--- src/rtl/hsem_task_dispatch.sv ---
// Task dispatcher fed by the semaphore task-status vector: rising bits become
// pending tasks, which are offered round-robin to the core and tracked until done or timeout.
module hsem_task_dispatch #(
    parameter int unsigned TASK_W    = 32,
    parameter int unsigned ID_W      = 5,
    parameter int unsigned TO_CYCLES = 1024
) (
    input  logic              hclk,
    input  logic              hresetn,
    input  logic [TASK_W-1:0] tsk_stat,
    input  logic              disp_en,
    output logic              task_valid,
    output logic [ID_W-1:0]   task_id,
    input  logic              task_ack,
    input  logic              task_done,
    output logic              busy,
    output logic [TASK_W-1:0] pend,
    output logic              timeout_irq
);

    localparam int unsigned CNT_W = (TO_CYCLES == 0) ? 1 : $clog2(TO_CYCLES + 1);
    localparam logic [CNT_W-1:0] CNT_TERM = (TO_CYCLES == 0) ? '0 : CNT_W'(TO_CYCLES - 1);

    typedef enum logic [1:0] {
        ST_IDLE,
        ST_OFFER,
        ST_RUN
    } state_t;

    state_t            state;
    state_t            state_nxt;
    logic [TASK_W-1:0] tsk_q;
    logic [TASK_W-1:0] pending;
    logic [TASK_W-1:0] rise;
    logic [TASK_W-1:0] clr;
    logic [ID_W-1:0]   last_ptr;
    logic [ID_W-1:0]   pick;
    logic [ID_W-1:0]   scan_idx;
    logic              found;
    logic [CNT_W-1:0]  cnt;
    logic              offer_take;
    logic              run_timeout;

    assign rise        = tsk_stat & ~tsk_q;
    assign offer_take  = (state == ST_OFFER) && task_ack;
    assign clr         = offer_take ? (TASK_W'(1) << task_id) : '0;
    assign run_timeout = (TO_CYCLES != 0) && (cnt == CNT_TERM);
    assign pend        = pending;

    // Round-robin: first pending slot after last_ptr, wrapping past the top.
    always_comb begin
        pick     = last_ptr;
        found    = 1'b0;
        scan_idx = '0;
        for (int unsigned i = 1; i <= TASK_W; i++) begin
            scan_idx = ID_W'((32'(last_ptr) + i) % TASK_W);
            if (!found && pending[scan_idx]) begin
                pick  = scan_idx;
                found = 1'b1;
            end
        end
    end

    always_ff @(posedge hclk or negedge hresetn) begin
        if (!hresetn) begin
            state <= ST_IDLE;
        end else begin
            state <= state_nxt;
        end
    end

    always_comb begin
        state_nxt = state;
        case (state)
            ST_IDLE: begin
                if (disp_en && (|pending)) state_nxt = ST_OFFER;
            end
            ST_OFFER: begin
                if (task_ack)      state_nxt = ST_RUN;
                else if (!disp_en) state_nxt = ST_IDLE;
            end
            ST_RUN: begin
                if (task_done)        state_nxt = ST_IDLE;
                else if (run_timeout) state_nxt = ST_IDLE;
            end
            default: state_nxt = ST_IDLE;
        endcase
    end

    always_comb begin
        task_valid = (state == ST_OFFER);
        busy       = (state == ST_RUN);
    end

    // Set wins over clear, so a bit re-rising on its ack cycle stays pending.
    always_ff @(posedge hclk or negedge hresetn) begin
        if (!hresetn) begin
            tsk_q       <= '0;
            pending     <= '0;
            task_id     <= '0;
            last_ptr    <= ID_W'(TASK_W - 1);
            cnt         <= '0;
            timeout_irq <= 1'b0;
        end else begin
            tsk_q   <= tsk_stat;
            pending <= (pending & ~clr) | rise;
            if ((state == ST_IDLE) && (state_nxt == ST_OFFER)) task_id <= pick;
            if (offer_take) begin
                last_ptr <= task_id;
                cnt      <= '0;
            end else if (state == ST_RUN) begin
                cnt <= cnt + CNT_W'(1);
            end
            timeout_irq <= (state == ST_RUN) && !task_done && run_timeout;
        end
    end

endmodule
--- config.mk ---
export PLATFORM = asap7
export DESIGN_NAME = hsem_task_dispatch
export DESIGN_NICKNAME = d
export VERILOG_FILES = /design/src/rtl/hsem_task_dispatch.sv
export SDC_FILE = /design/constraint.sdc
export NUM_CORES = 1
export LEC_CHECK = 0
export ABC_AREA = 1
export ABC_CLOCK_PERIOD_IN_PS = 690
export BUFFER_PORTS_ARGS = -buffer_cell BUFx2_ASAP7_75t_R
export CAP_MARGIN = 20
export CORE_ASPECT_RATIO = 0.7
export CORE_MARGIN = 1
export CORE_UTILIZATION = 54
export CORNER = BC
export CTS_CLUSTER_DIAMETER = 10
export DETAILED_ROUTE_END_ITERATION = 10
export PLACE_DENSITY = 0.74
export SYNTH_ARGS = -nofsm -noshare
export SYNTH_HDL_FRONTEND = slang
export SYNTH_SLANG_ARGS = --single-unit
--- constraint.sdc ---
# times in ps, capacitances in fF
create_clock -name hclk -period 690 [get_ports hclk]
set_input_delay 69 -clock hclk [delete_from_list [all_inputs] [get_ports hclk]]
set_output_delay 69 -clock hclk [all_outputs]
set_load 10 [all_outputs]
==> results.yml, run 1 <==
synthesis:
  synth-simple-area-share_pct: 32.5
  synth_most_common_cell: "NAND2x1"
  synth_cell_type_count: 39
  synth-adder-area-share_pct: 0
  avgSynthCellArea_um2: 0.115
  synth_top_area_cell: "DFFASRHQNx1"
  synth-xor-area-share_pct: 1.79
  netlist_area_um2: 143
  syn_inst: 1244
  synth_compound_area_share_pct: 34.2
  async_flop_share_pct: 100
  yosys_register_bits: 88
  synth_commonest_cells: "NAND2x1, INVx1, AO21x1, NOR2x1, AOI21x1"
  yosysTopAreaCellShare_pct: 23.3
  ys.warnings.count: 1
  ys_seq_area_share_pct: 23.3
  synth.area.top_cells: "DFFASRHQNx1, NAND2x1, AOI21x1"
  synth_comb_area_leader: "compound AO/OA/AOI/OAI gates"
  ys.flop_type: "DFFASRHQNx1"
global_routing:
  grt_use_m4_pct: 6.88
  overflow: 0
  use_m3_pct: 23.7
  grt_max_degree: 56
  grt_pass1_wl_um: 5650
  grtUsagem2_pct: 34.6
  grt_pass1_vias: 10300
  grtUsageTotal_pct: 13.5
  top_usage_layer: "M2"
detailed_routing:
  antenna_left: 0
  route.detailed.wl_per_inst_um: 2.54
  via_count: 11900
  drc_errors: 0
  drt-pass1-iter-count: 4
  routed_via_density: 7.94
  drtIter0Drc: 351
  wirelength_um: 3800
finish:
  fillers: 1472
  areaGrowthSynthToFinish_pct: 8.21
  n_antenna_cell: 0
  register_area_um2: 33.4
  multi_input_area_um2: 98.1
  nets: 1426
  layout-drive-gt1-share_pct: 17.6
die:
  core-area_um2: 262
  die-area_um2: 335
  die_w_um: 21.5
  row_count: 50
  die_h_um: 15.6
  ios: 77
  initial_core_util_pct: 54.7
clock_network:
  cts_resized: 0
  cts_root_buf: "BUFx4"
  h-tree-depth: 3
  cts_tree: "built"
  clock_path_buffers: 2
  cts_sinks: 88
  cts_setup_buffers: 0
  cts_buffers: 9
  clk_latency_ps: 50
  ctsHoldBuffers: 0
  cts.clk_slew.worst_paths_ps: 20
sta:
  fin_setup_tns_ps: 0
  tightest_slew_ps: 161
  whs_ps: 16.7
  drv_slew: 0
  final.setup.worst_slack_ps: 26.0
  finalCriticalPeriod_ps: 664
  rsz0062_at_grt: "no"
  fmax_mhz: 1510
  hold_viol_final: 0
  fin_crit_sh_pct: 96.2
  setup_violations: 0
  slew_headroom_pct: 49.8
  worst_clock_skew_ps: 3.43
placed_design:
  routabilityCongestion: 0.675
  dp_hpwl_um: 3130
  io_buffer_count: 76
  pre_cts_slack_ps: 47.1
worst_setup_path:
  timing.rr.end: "task_id[2]"
  r2r_slack_ps: 26
  required_ps: 726
  reg2regPathDepth: 31
  cp_common_cell: "NOR2x1"
  crit_path_end_kind: "register"
  reg2reg_from: "last_ptr[0]"
  startpoint: "last_ptr[0]"
  critPathKind: "register to register"
  crit_path_end: "task_id[2]"
  cp_max_fo: 51
  cp-start-kind: "register"
  critPathSlowestCell: "DFFASRHQNx1"
  worstPathArrival_ps: 700
  max_stage_delay_ps: 72
flow_run:
  cap_violations: 0
outcome:
  status: "finished, final reports clean"
min_path:
  hold_class: "input port to register"
## kinds of logic after synthesis
group / count (synthesis)
XOR/XNOR: 16
AO/OA/AOI/OAI: 459
other: 1
buffers and inverters: 209
flip-flops: 88
AND/OR/NAND/NOR: 471
## cells in the final DEF (no fill, tap or decap), drive strengths merged, types with 4 or more instances in the layout
master     synthesis  final
NAND2            186    186
INV              155    160
AOI21            133    133
OR2                4      4
NOR3              17     17
NAND3             21     21
TIEHI              1     88
OAI21            127    127
AND4              24     24
OA21              47     47
AO32               4      4
AND2              31     31
AOI22              5      5
XOR2              14     14
AO21             141    141
NOR2             142    142
AND5               5      5
BUF               54    112
AND3              36     36
DFFASRHQN         88     88
## worst max-delay path: cells and delay by family (launching register included)
kind                   cells  cell delay (ps)
and+or+nand+nor           23              410
DFF                        1               72
buffers and inverters      2               51
AOI/OAI and AO/OA          6               80
## how the worst min path moves through the flow
stage,from,depth (start not counted),to,slack [ps]
2_1_floorplan,tsk_q[16],1,pend[16],39
3_3_place_gp,tsk_q[11],1,pend[11],39
3_5_place_dp,tsk_q[17],1,pend[17],39
4_1_cts,tsk_stat[22],1,tsk_q[22],16
5_1_grt,tsk_stat[22],1,tsk_q[22],14
6_report,tsk_stat[22],1,tsk_q[22],17
## area by class of cell
type | instances | share of cell area [%]
flip-flops and latches | 88 | 21.5
multi-input cells | 946 | 63.3
inverters | 155 | 4.47
tie cells | 88 | 2.49
clock buffers | 11 | 0.857
well taps | 100 | 1.88
clock inverters | 5 | 0.282
repair buffers | 101 | 5.14
## per-stage QoR
stage,util (%),area (µm²),instances
6_report,59.2,155,1494
4_1_cts,59.2,155,1494
2_1_floorplan,-,147,1331
3_5_place_dp,58.5,153,1478
5_1_grt,59.2,155,1494
3_3_place_gp,58.5,153,1478
## registers in the layout, indices dropped and copies added, names as in the netlist
| name | count |
|---|---|
| cnt | 11 |
| task_id | 5 |
| last_ptr | 5 |
| timeout_irq | 1 |
| pend | 32 |
| tsk_q | 32 |
| state | 2 |
## metal layers
metal | wire [µm] | part of all wire (%)
M7 | 0 | 0
M6 | 0 | 0
M5 | 64 | 1.7
M4 | 722 | 19
M3 | 1610 | 42
M2 | 1400 | 37
Power of run 1 is not shown: default switching activity piles up to over one toggle a cycle in this logic, so the estimate is an artifact.
==> inputs of run 2 (changes only) <==
--- a/config.mk
+++ b/config.mk
@@ -11,11 +11,10 @@
 export CAP_MARGIN = 20
 export CORE_ASPECT_RATIO = 0.7
 export CORE_MARGIN = 1
-export CORE_UTILIZATION = 54
+export CORE_UTILIZATION = 50
 export CORNER = BC
-export CTS_CLUSTER_DIAMETER = 10
 export DETAILED_ROUTE_END_ITERATION = 10
-export PLACE_DENSITY = 0.74
+export PLACE_DENSITY = 0.7
 export SYNTH_ARGS = -nofsm -noshare
 export SYNTH_HDL_FRONTEND = slang
 export SYNTH_SLANG_ARGS = --single-unit
==> run 2 against run 1 <==
Cell count grew 0.60%; first-iteration DRC count shrank 36%; hold slack lost 0.56 ps; non-clock buffer count grew 6; wire length grew 2.2%; die area grew 7.1%; clock skew shrank 0.14 ps; setup slack lost 11 ps; critical path type unchanged.
==> results.yml, run 2 (synthesis gave the netlist of run 1 again) <==
finish:
  n_antenna_cell: 0
  layout-drive-gt1-share_pct: 17.9
  final_area_um2: 156
  fillers: 1554
  layout.cells.non_filler: 1503
  final_common_cell: "NAND2x1"
  layout_common_cells: "NAND2x1, INVx1, AO21x1"
  register_area_um2: 33.4
  multi_input_area_um2: 98.1
  fin_util_pct: 55.0
  areaGrowthSynthToFinish_pct: 8.75
  nets: 1432
clock_network:
  cts_sinks: 88
  cts_buffers: 9
  cts_root_buf: "BUFx4"
  cts_tree: "built"
  clock_path_buffers: 2
  clk_latency_ps: 50
  cts.clk_slew.worst_paths_ps: 21
  h-tree-depth: 3
min_path:
  holdCritStartpoint: "tsk_stat[11]"
  holdPathStages: 1
  holdPathEnd: "tsk_q[11]"
  hold_class: "input port to register"
worst_setup_path:
  reg2reg_from: "last_ptr[0]"
  r2r_slack_ps: 15
  reg2regPathDepth: 31
  timing.rr.end: "task_id[2]"
  cp_common_cell: "NOR2x1"
  max_stage_delay_ps: 72
  worstPathArrival_ps: 714
  required_ps: 729
  cp-start-kind: "register"
  cp_max_fo: 51
  critPathSlowestCell: "DFFASRHQNx1"
  crit_path_end_kind: "register"
  critPathKind: "register to register"
die:
  row_count: 52
  initial_core_util_pct: 50.6
  die_w_um: 22.2
  core-area_um2: 283
  die-area_um2: 359
  ios: 77
  die_h_um: 16.2
sta:
  worst_clock_skew_ps: 3.28
  fin_setup_tns_ps: 0
  finalCriticalPeriod_ps: 675
  fin_crit_sh_pct: 97.9
  tightest_slew_ps: 168
  slew_headroom_pct: 47.5
  fmax_mhz: 1480
  drv_slew: 0
  hold_viol_final: 0
  setup_violations: 0
  rsz0062_at_grt: "no"
global_routing:
  grt_pass1_vias: 10400
  overflow: 0
  grtUsageTotal_pct: 13.0
  grt_max_degree: 53
  grt_pass1_wl_um: 5760
placed_design:
  place_area_um2: 153
  io_buffer_count: 76
  routabilityCongestion: 0.652
  place_inst: 1484
  dp_hpwl_um: 3180
detailed_routing:
  via_count: 12000
  antenna_left: 0
  drtIter0Drc: 223
  route.detailed.wl_per_inst_um: 2.58
  routed_via_density: 8.00
  drt-pass1-iter-count: 4
  drc_errors: 0
  wirelength_um: 3880
outcome:
  status: "finished, final reports clean"
flow_run:
  cap_violations: 0
-- run 2: changes by cell type in the layout (fill, tap and decap cells not counted), sizes merged --
| cell | change |
|---|---|
| BUF | +5 |
| CKINVDC | +1 |
| INV | -1 |
-- run 2: per-layer routing --
| metal | GRT usage, % | routed length [µm] |
|---|---|---|
| M3 | 22.7 | 1660 |
| M5 | 1.25 | 60 |
| M4 | 5.86 | 688 |
| M7 | 0 | 0 |
| M2 | 34.1 | 1460 |
| M6 | 0 | 0 |
-- run 2: what timing repair did --
action	in CTS	in global routing
setup buffers	0	4
endpoints found under the setup margin	0	1
hold buffers	0	0
resized for setup	0	0
-- run 2: cell type report --
type | count | area share (%)
multi-input cells | 946 | 63.0
inverters | 155 | 4.45
flip-flops and latches | 88 | 21.4
well taps | 104 | 1.95
repair buffers | 107 | 5.49
clock buffers | 10 | 0.740
tie cells | 88 | 2.47
clock inverters | 5 | 0.440
-- run 2: worst max-delay path, delay by kind of cell, from the launching register on --
kind                   cells  cell delay [ps]
buffers and inverters      2               46
and+or+nand+nor           23              415
AOI/OAI and AO/OA          6               83
DFF                        1               72
-- run 2: worst max-delay path by stage --
| stage | from | endpoint | slack [ps] | depth (start not counted) |
|---|---|---|---|---|
| floorplan | last_ptr[2] | task_id[2] | 126 | 32 |
| global placement | last_ptr[0] | task_id[2] | 46 | 31 |
| detailed placement | last_ptr[1] | task_id[2] | 40 | 29 |
| CTS | last_ptr[1] | task_id[2] | 37 | 29 |
| global route | last_ptr[0] | task_id[2] | 1 | 31 |
| finish | last_ptr[0] | task_id[2] | 15 | 31 |
-- run 2: through the flow --
step                      hold slack [ps]  setup WS, ps
after global routing                 13.0          1.22
after CTS                            16.0          36.8
after global placement               38.8          46.3
final                                16.1          14.8
after detailed placement             39.1          40.0
after floorplan                      38.8           126
Power of run 2 is left out for the same reason.
